### src/rtl/cla_sub_seq.sv
// Nibble-serial two's-complement subtractor: a - b computed LSB-first through one
// 4-bit carry-look-ahead slice, with a start/busy/done handshake.
module cla_sub_seq #(
  parameter int WIDTH = 16
) (
  input  logic             clk,
  input  logic             rst_n,
  input  logic             start,
  input  logic [WIDTH-1:0] a,
  input  logic [WIDTH-1:0] b,
  output logic             busy,
  output logic             done,
  output logic [WIDTH-1:0] diff,
  output logic             borrow_out,
  output logic             overflow
);

  localparam int SLICES = WIDTH / 4;
  localparam int KW     = (SLICES > 1) ? $clog2(SLICES) : 1;

  typedef enum logic [1:0] {IDLE, RUN, DONE} state_t;

  state_t           state_q, state_d;
  logic [KW-1:0]    k_q, k_d;
  logic             carry_q, carry_d;
  logic [WIDTH-1:0] a_q, a_d;
  logic [WIDTH-1:0] nb_q, nb_d;
  logic [WIDTH-1:0] work_q, work_d;
  logic [WIDTH-1:0] diff_q, diff_d;
  logic             borrow_q, borrow_d;
  logic             ovf_q, ovf_d;

  logic [3:0] a_nib, b_nib, g, p, sum_nib;
  logic [4:0] cy;
  logic       last_slice;

  // Operand nibble selection by slice index, decoded rather than variably indexed.
  always_comb begin
    a_nib = '0;
    b_nib = '0;
    for (int i = 0; i < SLICES; i++) begin
      if (k_q == KW'(i)) begin
        a_nib = a_q[i*4 +: 4];
        b_nib = nb_q[i*4 +: 4];
      end
    end
  end

  // 4-bit carry-look-ahead slice; the carry between slices is registered.
  always_comb begin
    g     = a_nib & b_nib;
    p     = a_nib ^ b_nib;
    cy[0] = carry_q;
    cy[1] = g[0] | (p[0] & cy[0]);
    cy[2] = g[1] | (p[1] & g[0]) | (p[1] & p[0] & cy[0]);
    cy[3] = g[2] | (p[2] & g[1]) | (p[2] & p[1] & g[0]) | (p[2] & p[1] & p[0] & cy[0]);
    cy[4] = g[3] | (p[3] & g[2]) | (p[3] & p[2] & g[1]) | (p[3] & p[2] & p[1] & g[0])
          | (p[3] & p[2] & p[1] & p[0] & cy[0]);
    sum_nib = p ^ cy[3:0];
  end

  assign last_slice = (k_q == KW'(SLICES - 1));

  always_comb begin
    state_d  = state_q;
    k_d      = k_q;
    carry_d  = carry_q;
    a_d      = a_q;
    nb_d     = nb_q;
    work_d   = work_q;
    diff_d   = diff_q;
    borrow_d = borrow_q;
    ovf_d    = ovf_q;
    case (state_q)
      IDLE: begin
        if (start) begin
          state_d = RUN;
          a_d     = a;
          nb_d    = ~b;
          carry_d = 1'b1;
          k_d     = '0;
        end
      end
      RUN: begin
        for (int i = 0; i < SLICES; i++) begin
          if (k_q == KW'(i)) work_d[i*4 +: 4] = sum_nib;
        end
        carry_d = cy[4];
        if (last_slice) begin
          state_d  = DONE;
          k_d      = '0;
          diff_d   = work_d;
          borrow_d = ~cy[4];
          // The subtrahend MSB is the complement of the latched ~b MSB.
          ovf_d    = (a_q[WIDTH-1] != ~nb_q[WIDTH-1]) && (sum_nib[3] != a_q[WIDTH-1]);
        end else begin
          k_d = k_q + KW'(1);
        end
      end
      DONE: state_d = IDLE;
      default: state_d = IDLE;
    endcase
  end

  always_ff @(posedge clk or negedge rst_n) begin
    if (!rst_n) begin
      state_q  <= IDLE;
      k_q      <= '0;
      carry_q  <= 1'b0;
      a_q      <= '0;
      nb_q     <= '0;
      work_q   <= '0;
      diff_q   <= '0;
      borrow_q <= 1'b0;
      ovf_q    <= 1'b0;
    end else begin
      state_q  <= state_d;
      k_q      <= k_d;
      carry_q  <= carry_d;
      a_q      <= a_d;
      nb_q     <= nb_d;
      work_q   <= work_d;
      diff_q   <= diff_d;
      borrow_q <= borrow_d;
      ovf_q    <= ovf_d;
    end
  end

  assign busy       = (state_q == RUN);
  assign done       = (state_q == DONE);
  assign diff       = diff_q;
  assign borrow_out = borrow_q;
  assign overflow   = ovf_q;

endmodule

### config.mk
export PLATFORM = ihp-sg13g2
export DESIGN_NAME = cla_sub_seq
export DESIGN_NICKNAME = d
export VERILOG_FILES = /design/src/rtl/cla_sub_seq.sv
export SDC_FILE = /design/constraint.sdc
export NUM_CORES = 1
export LEC_CHECK = 0
export BUFFER_PORTS_ARGS = -buffer_cell sg13g2_buf_4
export CAP_MARGIN = 30
export CORE_UTILIZATION = 45
export DETAILED_ROUTE_END_ITERATION = 10
export PLACE_DENSITY = 0.65
export SYNTH_ARGS = -nofsm -noshare
export SYNTH_HDL_FRONTEND = slang
export SYNTH_SLANG_ARGS = --single-unit
export TNS_END_PERCENT = 20
### constraint.sdc
create_clock -name clk -period 1.66 [get_ports clk]
set_input_delay 0.083 -clock clk [delete_from_list [all_inputs] [get_ports clk]]
set_output_delay 0.083 -clock clk [all_outputs]
set_load 0.02 [all_outputs]
Word level (Yosys, flattened, before mapping)
Index checks and enable logic that the tools add are counted.
- register bits: 71
- input bits: 35
- output and inout bits: 20
- word-level logic and storage cells: 79
- add/subtract/negate cells: 1
- equality and inequality tests: 9
- multiplexer cells: 20
- bitwise operators: 32
- reduce and logical (&&, ||, !) cells: 8
- operators with widths (operator ; number):
    2-to-1 mux 4 bit ; 12
    bitwise AND 1 bit ; 16
    NOT 16 bit ; 1
    OR 1 bit ; 10
    2-to-1 mux 2 bit ; 4
    one-hot mux 2 bit (2 select lines) ; 2
    AND reduction 2 bit ; 4
    bitwise XOR 4 bit ; 2
    == test 2 bit, second input constant ; 3
    bitwise AND 4 bit ; 1
    == test 2 x 1 -> 1 bit, second input constant ; 2
    zero test 2 bit ; 2
    adder 2 x 1 -> 2 bit, second input constant ; 1
    != test 1 bit ; 2
    != test 2 x 1 -> 1 bit, second input constant ; 1
    != test 2 bit, second input constant ; 1
    NOT 1 bit ; 2
    one-hot mux 1 bit (2 select lines) ; 1
    nonzero test 2 bit ; 1
    logical AND 1 bit ; 1
    2-to-1 mux 1 bit ; 1

Logic depth before layout (Yosys ltp)
Gate-level depths: netlist of run 1.
- word-level depth: 13
- mapped depth: 9
- depth with buffers taken out: 8

Least setup slack after synthesis of run 1
Ideal clock, no wire load.
- kind: flip-flop to flip-flop
- start point: reg k_q[0]
- end point: reg ovf_q, in the netlist overflow
- data arrival time: 1.147 ns
- data required time: 1.533 ns
- slack: 0.386 ns
- stages on the path, launching flop included: 8
- buffers on the path: 1
- clock period less this slack: 1.274 ns
- cell sequence: dfrbpq_1 -> buf_16 -> mux4_1 -> nor2_1 -> or3_1 -> a221oi_1 -> or4_1 -> nand3_1
- word-level cells in the longest chain between the ends: 13
- RTL lines (what ; line ; text):
    start: declaration ; 24 ; logic [KW-1:0] k_q, k_d;
    start signal: assignment ; 118 ; k_q <= k_d;
    zero test 2 bit ; 42 ; if (k_q == KW'(i)) begin
    2-to-1 mux 4 bit (4 in series) ; 42 ;
    bitwise XOR 4 bit / bitwise AND 4 bit (equally long branches) ; 52, 51 ;
    bitwise AND 1 bit ; 56 ; cy[3] = g[2] | (p[2] & g[1]) | (p[2] & p[1] & g[0]) | (p[2] & p[1] & p[0] & cy[0]);
    OR 1 bit / bitwise AND 1 bit (equally long branches) (2 in series) ; 56 ;
    OR 1 bit ; 56 ;
    bitwise XOR 4 bit ; 59 ; sum_nib = p ^ cy[3:0];
    != test 1 bit ; 95 ; ovf_d = (a_q[WIDTH-1] != ~nb_q[WIDTH-1]) && (sum_nib[3] != a_q[WIDTH-1]);
    logical AND 1 bit ; 95 ;
    end signal: assignment ; 125 ; ovf_q <= ovf_d;
    end: declaration ; 31 ; logic ovf_q, ovf_d;
Parallel ways exist; a longest one is shown, timed or not.
A chain may end at the register's enable or synchronous reset.

Final worst setup path of run 1
- start point: reg k_q[0]
- end point: reg diff_q[15], in the netlist diff[15]
- word-level cells in the longest chain between the ends: 12
- RTL lines (what ; line ; text):
    zero test 2 bit ; 42 ;
    2-to-1 mux 4 bit (4 in series) ; 42 ;
    bitwise XOR 4 bit / bitwise AND 4 bit (equally long branches) ; 52, 51 ;
    bitwise AND 1 bit ; 56 ;
    OR 1 bit / bitwise AND 1 bit (equally long branches) (2 in series) ; 56 ;
    OR 1 bit ; 56 ;
    bitwise XOR 4 bit ; 59 ;
    2-to-1 mux 4 bit ; 86 ; if (k_q == KW'(i)) work_d[i*4 +: 4] = sum_nib;
    end signal: assignment ; 123 ; diff_q <= diff_d;
    end: declaration ; 29 ; logic [WIDTH-1:0] diff_q, diff_d;
Parallel ways exist; a longest one is shown, timed or not.

==> flow_summary.yaml, run 1 <==
clocking:
  postCtsSetupRepairBufs: 0
  cts_htree_levels: 4
  worstSkewPairLatency_ps: 330
  cts_tree: "built"
  clock_path_buffers: 2
  cts-buffers-inserted: 17
  cts.sink_count: 67
  path_clk_slew_ps: 30
  clock_tree.root_cell: "buf_4"
drt:
  drt-metal2-wl_um: 4940
  postRouteAntennaNets: 0
  via_count: 1954
  wirelength_um: 8950
  wl_metal4_um: 160
  wl_metal3_um: 3860
  dr.first_iter.drc_count: 75
  viasPerCell: 5.63
  firstDrtPassIters: 4
  drc: 0
  routedWlPerCell_um: 25.8
cells_and_area:
  final_common_cell: "dfrbpq_1"
  nNetsFinal: 371
  design_area_um2: 7140
  diodes: 0
  fin_cells: 347
  fill_cells: 533
  areaGrowthSynthToFinish_pct: 33.0
  drive_gt1_frac: 0.222
  mostFrequentLayoutCells: "dfrbpq_1 (66), buf_4 (55), mux2_1 (44)"
sta:
  fin_skew_ps: 6.82
  finalSetupViolCount: 0
  period_share: 0.897
  final.setup.tns_ps: 0
  rsz0062_at_grt: "false"
  finalMaxSlewViolations: 0
  drv_fanout: 1
  tightest_slew_ps: 418
  slew_headroom: 0.833
  fin_crit_ps: 1490
  fmax_mhz: 672
  finalHoldViolations: 0
critical_path:
  regToRegStartpoint: "k_q[0]"
  crit_fanout: 8
  end_kind: "flop"
  cp-start-kind: "flop"
  critPathTopFamily: "multiplexers"
  crit_slowest_cell: "mux4_1"
  crit_type: "reg2reg"
  cp.required_ps: 1870
  worstSetupStartpoint: "k_q[0]"
  crit_chain: "buf_2 -> mux4_1 -> a22oi_1 -> nand2_1 -> o21ai_1 -> nor2_2 -> mux2_1"
  worstPathArrival_ps: 1700
  slowest_delay_ps: 300
  critPathBufInv: 1
floorplan:
  taps: 0
  die_x_um: 144
  ios: 55
  die_area_um2: 20800
  rows: 28
  initial_core_util: 0.466
  core_um2: 11500
  fp.dieH_um: 144
placement:
  io_buffer_count: 54
  place_area_um2: 6130
  placedCellCount: 284
  place_congestion: 0.486
  dpl.hpwl_um: 6490
synthesis:
  synth_area_per_cell_um2: 24.4
  syn_nets: 255
  synth_area_um2: 5370
  synth_warnings: 1
  synth-seq-area-share: 0.611
  synth_cell_types: 28
  syn_inst: 220
  synth-seq-cells: 67
pwr:
  leakage_nw: 343
  powerDensity_nw_per_um2: 1020
  ir_drop_uv: 13200
grt:
  grt_first_pass_wirelength_um: 14500
  track_usage: 0.0631
  grt_max_degree: 17
  antenna_found_initial: 0
  overflow: 0
  grt_pass1_vias: 2142
run_status:
  violations: "fanout limit"
  outcome: "complete, but fails checks"
run:
  maxCapViolCount: 0
worst_hold_path:
  hp-start: "start"
  hold_class: "in2reg"
-- worst min-delay path: cells and delay by family --
kind | cells | cell delay (ps)
compound gates | 2 | 160
buf+inv | 1 | 70
simple gates | 1 | 70
-- stage by stage --
stage	setup slack, ps	hold WS (ps)	power (W)	util
finish	171	88.4	0.00725	0.619
global placement	113	238	0.00602	0.532
global route	50.1	77.8	0.00769	0.619
floorplan	386	164	0.00537	-
detailed placement	87.1	238	0.00604	0.532
CTS	73.9	73.9	0.00731	0.619
-- logic make-up after synthesis --
group | count (synthesis) | share of synthesized area
flops | 67 | 0.611
compound gates | 31 | 0.0561
simple gates | 43 | 0.0659
xor+xnor | 7 | 0.0189
buf+inv | 20 | 0.0422
mux | 52 | 0.205
-- timing repair --
item | 4_1_cts | 5_1_grt
hold buffers | 33 | 0
setup endpoints to repair | 0 | 5
gates resized for setup | 0 | 2
hold endpoints to repair | 35 | 0
-- flip-flops by register name, indices dropped and copies added, names as in the netlist --
| name | count |
|---|---|
| nb_q | 16 |
| work_q | 12 |
| carry_q | 1 |
| a_q | 16 |
| borrow_out | 1 |
| state_q | 2 |
| overflow | 1 |
| k_q | 2 |
| diff | 16 |
-- power breakdown --
group,internal (W),switching (W)
Combinational,0.00129,0.00114
Clock,0.000749,0.000453
Sequential,0.00330,0.000317
Total,0.00534,0.00191
-- layout make-up --
class | instances | area (um2) | share of cell area
inverters | 8 | 45.4 | 0.00635
multi-input cells | 133 | 1860 | 0.261
flip-flops and latches | 67 | 3280 | 0.460
clock inverters | 13 | 70.8 | 0.00991
repair buffers | 109 | 1490 | 0.208
clock buffers | 17 | 392 | 0.0549
-- metal layers --
metal | share of wire | up-vias | track usage
Metal1 | - | 1080 | -
Metal4 | 0.018 | 0 | 0
Metal5 | 0 | - | 0
Metal3 | 0.43 | 26 | 0.0977
Metal2 | 0.55 | 848 | 0.163
-- synthesized netlist by cell type --
library cell / count / area, um2
nand3b_1: 1 / 12.7
and3_1: 1 / 12.7
inv_2: 1 / 7.26
a21o_1: 1 / 12.7
xnor2_1: 6 / 87.1
buf_16: 2 / 90.7
buf_2: 1 / 9.07
nand2_1: 24 / 174
xor2_1: 1 / 14.5
or3_1: 1 / 12.7
a221oi_1: 1 / 14.5
nand3_1: 1 / 9.07
and2_1: 3 / 27.2
or2_1: 1 / 9.07
a21oi_1: 2 / 18.1
mux2_1: 44 / 798
nor2_1: 6 / 43.5
a21oi_2: 1 / 14.5
dfrbpq_1: 67 / 3280
buf_1: 8 / 58.1
o21ai_1: 23 / 209
inv_1: 7 / 38.1
buf_8: 1 / 23.6
mux4_1: 8 / 305
or4_1: 1 / 14.5
nor3_1: 3 / 27.2
a22oi_1: 3 / 32.5
nor2_2: 1 / 10.9
-- final timing paths --
path	endpoint	slack, ps	cells past startpoint
setup / recovery	diff[15]	170	7
hold / removal	k_q[0]	90	4
setup reg to reg	diff[15]	170	7
hold reg to reg	nb_q[7]	280	2
max in group asynchronous	carry_q	870	4
min in group asynchronous	nb_q[3]	330	2
(Power assumes the default switching activity.)
==> run 2, diff against run 1 <==
--- a/config.mk
+++ b/config.mk
@@ -5,11 +5,12 @@
 export SDC_FILE = /design/constraint.sdc
 export NUM_CORES = 1
 export LEC_CHECK = 0
+export ABC_AREA = 1
 export BUFFER_PORTS_ARGS = -buffer_cell sg13g2_buf_4
 export CAP_MARGIN = 30
 export CORE_UTILIZATION = 45
 export DETAILED_ROUTE_END_ITERATION = 10
-export PLACE_DENSITY = 0.65
+export PLACE_DENSITY = 0.68
 export SYNTH_ARGS = -nofsm -noshare
 export SYNTH_HDL_FRONTEND = slang
 export SYNTH_SLANG_ARGS = --single-unit
==> run 2 against run 1 <==
  * The flow still finishes with violations (fanout limit)
  * Critical path depth up 6
  * Global-route usage up 0.83 points
  * Die area up 3.4%
  * Final cell count up 34%
  * First-iteration DRC count rose to 2.9 times the previous value
  * Maximum frequency down 3.1%
  * Register-to-register slack worse by 50 ps
  * Design area up 5.9%
  * Synthesized cell count up 49%
  * Critical path type unchanged
  * Largest cell class unchanged
  * Highest routed layer unchanged
==> flow_summary.yaml, run 2 <==
run_status:
  outcome: "complete, but fails checks"
  violations: "fanout limit"
grt:
  grt_max_degree: 17
  antenna_found_initial: 0
  track_usage: 0.0714
  grt_first_pass_wirelength_um: 17100
  overflow: 0
  grt_pass1_vias: 2719
drt:
  via_count: 2562
  wl_metal3_um: 4310
  drc: 0
  wirelength_um: 10600
  dr.first_iter.drc_count: 215
  drt-metal2-wl_um: 5890
  viasPerCell: 5.50
  wl_metal4_um: 426
  routedWlPerCell_um: 22.8
  postRouteAntennaNets: 0
  firstDrtPassIters: 4
clocking:
  cts_htree_levels: 4
  cts.sink_count: 67
  cts-buffers-inserted: 17
  path_clk_slew_ps: 30
  clock_tree.root_cell: "buf_4"
  cts_tree: "built"
  worstSkewPairLatency_ps: 330
  clock_path_buffers: 2
sta:
  slew_headroom: 0.887
  fin_ws_ps: 124
  final.setup.tns_ps: 0
  finalHoldViolations: 0
  fin_crit_ps: 1540
  tightest_slew_ps: 283
  fmax_mhz: 651
  fin_skew_ps: 5.11
  drv_fanout: 1
  holdWs_ps: 276
  period_share: 0.925
  finalMaxSlewViolations: 0
  finalSetupViolCount: 0
synthesis:
  synth_warnings: 1
  synth_area_um2: 5610
  synth_most_common_cell: "dfrbpq_1"
  synthTopCellsByCount: "dfrbpq_1 (67), nand2_1 (56), a21oi_1 (34)"
  yosysTopAreaCell: "dfrbpq_1"
  synth_top_area_share: 0.585
  synth-simple-area-share: 0.185
  yosys_most_used_dff: "dfrbpq_1"
  synth-seq-cells: 67
  synth_cell_types: 24
  synth_comb_area_leader: "simple AND/OR/NAND/NOR gates"
  synth-seq-area-share: 0.585
  muxShareOfSynthArea: 0.0388
  syn_nets: 363
  netlist_top_cells_area: "dfrbpq_1 (58%), nand2_1 (7.2%), a21oi_1 (5.5%)"
  syn_inst: 328
  synth_compound_area_frac: 0.121
  synth_xor_area_frac: 0.0155
  synth_area_per_cell_um2: 17.1
placement:
  place_congestion: 0.493
  dpl_worst_slack_ps: 79.1
  dpl.hpwl_um: 7810
  io_buffer_count: 54
critical_path:
  worstPathArrival_ps: 1750
  crit_type: "reg2reg"
  end_kind: "flop"
  crit_fanout: 6
  cp.required_ps: 1870
  cp-start-kind: "flop"
cells_and_area:
  final_common_cell: "dfrbpq_1"
  mostFrequentLayoutCells: "dfrbpq_1 (65), buf_4 (57), nand2_1 (56)"
  drive_gt1_frac: 0.197
  nNetsFinal: 490
  diodes: 0
  areaGrowthSynthToFinish_pct: 34.6
worst_hold_path:
  hold_class: "in2reg"
run:
  maxCapViolCount: 0
floorplan:
  initial_core_util: 0.460
  ios: 55
  fp.dieH_um: 147
  rows: 29
  die_area_um2: 21500
  core_um2: 12200
  die_x_um: 147
  taps: 0
run 2: changes by cell type after synthesis, sizes merged, moves of 4 or more:
cell	delta
buf	+5
a21oi	+31
nor2	+27
inv	+15
xnor2	-4
mux4	-8
mux2	-32
nand2	+35
nand3	+18
o21ai	+10
nor2b	+10
run 2: repair_timing:
item | in CTS | in global routing
setup endpoints to repair | 0 | 13
gates resized for setup | 0 | 4
hold buffers | 34 | 0
hold endpoints to repair | 34 | 0
setup buffers | 0 | 2
run 2: final timing paths:
path	from	end	slack, ps	cells after the start
min in group asynchronous	rst_n	diff[14]	320	2
worst min register to register	nb_q[10]	nb_q[10]	290	2
max in group asynchronous	rst_n	a_q[0]	810	4
worst max register to register	k_q[1]	work_q[3]	120	13
worst min-delay path	b[8]	nb_q[8]	280	3
worst max-delay path	k_q[1]	work_q[3]	120	13
run 2: logic make-up after synthesis:
kind of cell	count (synthesis)
flops	67
compound gates	73
xor+xnor	6
buf+inv	40
mux	12
simple gates	130
run 2: final cells by class:
class	count	area [um2]
repair buffers	125	1650
clock buffers	17	392
flip-flops and latches	67	3290
clock inverters	13	70.8
inverters	23	136
fillers	623	4650
multi-input cells	221	2020
run 2: metrics by stage:
stage                     std cells  area [um2]  utilization
after floorplan                 328        5610            -
after global placement          400        6500        0.533
after detailed placement        400        6500        0.533
after CTS                       464        7520        0.616
after global routing            466        7560        0.619
final                           466        7560        0.619
run 2: per-layer routing:
| metal | vias to the layer above | global-route usage | share of wire |
|---|---|---|---|
| Metal1 | 1409 | - | - |
| Metal2 | 1094 | 0.196 | 0.55 |
| Metal3 | 59 | 0.102 | 0.41 |
| Metal5 | - | 0 | 0 |
| Metal4 | 0 | 0 | 0.040 |
run 2: critical path, cell delays in order (launching register included):
cell and delay [ps]:
dfrbpq_2 210, buf_2 110, inv_2 40, nand2_1 80, o21ai_1 120, nor2_1 80, xnor2_1 120, o21ai_1 180
nand2_2 100, nand3_1 70, buf_4 100, nand3_1 90, nand3_1 60, nand2_1 60
Power of run 2 is left out: the tool's default activity adds up to more than one toggle a clock period on the data nets, which glitch-free logic cannot reach.
==> run 3, diff against run 2 <==
--- a/config.mk
+++ b/config.mk
@@ -11,6 +11,7 @@
 export CORE_UTILIZATION = 45
 export DETAILED_ROUTE_END_ITERATION = 10
 export PLACE_DENSITY = 0.68
+export RECOVER_POWER = 25
 export SYNTH_ARGS = -nofsm -noshare
 export SYNTH_HDL_FRONTEND = slang
 export SYNTH_SLANG_ARGS = --single-unit
==> run 3 against run 2 <==
  * The flow still finishes with violations (fanout limit)
  * Maximum frequency is essentially flat
  * Worst hold slack lost 0.93 ps
  * Sequential cell count is the same
  * Utilization shrank 0.45 points
  * Die area is the same
  * Count of clock-buffer cells in the layout is the same
  * Setup slack gained 0.51 ps
  * Critical path depth is the same
  * Register-to-register slack is essentially flat
  * Via count grew 0.43%
  * Largest cell class unchanged
==> flow_summary.yaml, run 3 (same netlist as run 2, synthesis figures left out) <==
worst_hold_path:
  hold_class: "in2reg"
cells_and_area:
  mostFrequentLayoutCells: "dfrbpq_1 (65), nand2_1 (56), buf_4 (52)"
  areaGrowthSynthToFinish_pct: 33.6
  fin_cells: 466
  design_area_um2: 7500
  final_common_cell: "dfrbpq_1"
  diodes: 0
  drive_gt1_frac: 0.182
  final_util: 0.615
  nNetsFinal: 490
placement:
  placedCellCount: 400
  dpl.hpwl_um: 7810
  place_congestion: 0.493
  io_buffer_count: 54
  place_area_um2: 6500
critical_path:
  crit_fanout: 6
  cp-start-kind: "flop"
  worstPathArrival_ps: 1750
  crit_type: "reg2reg"
  end_kind: "flop"
  cp.required_ps: 1870
floorplan:
  rows: 29
  fp.dieH_um: 147
  ios: 55
  taps: 0
  initial_core_util: 0.460
  die_area_um2: 21500
  die_x_um: 147
  core_um2: 12200
drt:
  dr.first_iter.drc_count: 201
  routedWlPerCell_um: 22.9
  postRouteAntennaNets: 0
  wirelength_um: 10700
  drc: 0
  firstDrtPassIters: 4
  via_count: 2573
  viasPerCell: 5.52
grt:
  grt_first_pass_wirelength_um: 17100
  grt_max_degree: 17
  overflow: 0
  track_usage: 0.0714
  antenna_found_initial: 0
  grt_pass1_vias: 2719
sta:
  fin_skew_ps: 5.13
  fin_crit_ps: 1540
  period_share: 0.925
  slew_headroom: 0.886
  tightest_slew_ps: 286
  finalHoldViolations: 0
  fmax_mhz: 651
  drv_fanout: 1
  finalMaxSlewViolations: 0
  finalSetupViolCount: 0
clocking:
  cts_htree_levels: 4
  path_clk_slew_ps: 30
  cts_tree: "built"
  cts.sink_count: 67
  clock_path_buffers: 2
  clock_tree.root_cell: "buf_4"
  cts-buffers-inserted: 17
  worstSkewPairLatency_ps: 330
run_status:
  violations: "fanout limit"
  outcome: "complete, but fails checks"
run:
  maxCapViolCount: 0
run 3: cell types whose count changed in the layout (fill, tap and decap cells not counted):
cell / previous run / this run
buf_1: 29 / 36
buf_2: 5 / 4
buf_4: 57 / 52
buf_8: 17 / 16
run 3: area by class of cell:
cell class	count	area (um2)
Multi-Input combinational cell	221	2020
Timing Repair Buffer	125	1590
Inverter	23	136
Clock buffer	17	392
Fill cell	628	4700
Sequential cell	67	3290
Clock inverter	13	70.8
run 3: routing by layer:
metal	vias up	wire length, um	GRT usage
Metal4	0	439	0
Metal5	-	0	0
Metal2	1103	5870	0.196
Metal3	61	4340	0.102
Metal1	1409	-	-
run 3: worst paths after layout:
kind / to / startpoint / cells after the start / slack (ps)
max: work_q[3] / k_q[1] / 13 / 120
min: nb_q[8] / b[8] / 3 / 280
max reg2reg: work_q[3] / k_q[1] / 13 / 120
min reg2reg: nb_q[10] / nb_q[10] / 2 / 290
max in group asynchronous: nb_q[5] / rst_n / 5 / 540
min in group asynchronous: diff[14] / rst_n / 2 / 360
run 3: what timing repair did:
| action | in CTS | in global routing |
|---|---|---|
| setup endpoints to repair | 0 | 13 |
| setup buffers | 0 | 2 |
| hold buffers | 34 | 0 |
| endpoints found under the hold margin | 34 | 0 |
| gates resized for setup | 0 | 4 |
run 3: critical path: stages, from the launching register on:
cell      delay (ps)
dfrbpq_2         210
buf_2            110
inv_2             40
nand2_1           80
o21ai_1          120
nor2_1            80
xnor2_1          120
o21ai_1          180
nand2_2          100
nand3_1           70
buf_4            100
nand3_1           90
nand3_1           60
nand2_1           60
run 3: per-stage QoR:
step                      hold slack, ps  TNS, ps  setup WS, ps
after CTS                            256        0          72.3
after global placement               239        0           109
after floorplan                      164        0           340
after global routing                 255    -12.2         -12.2
after detailed placement             241        0          79.1
final                                275        0           124
Power of run 3 is left out for the same reason.
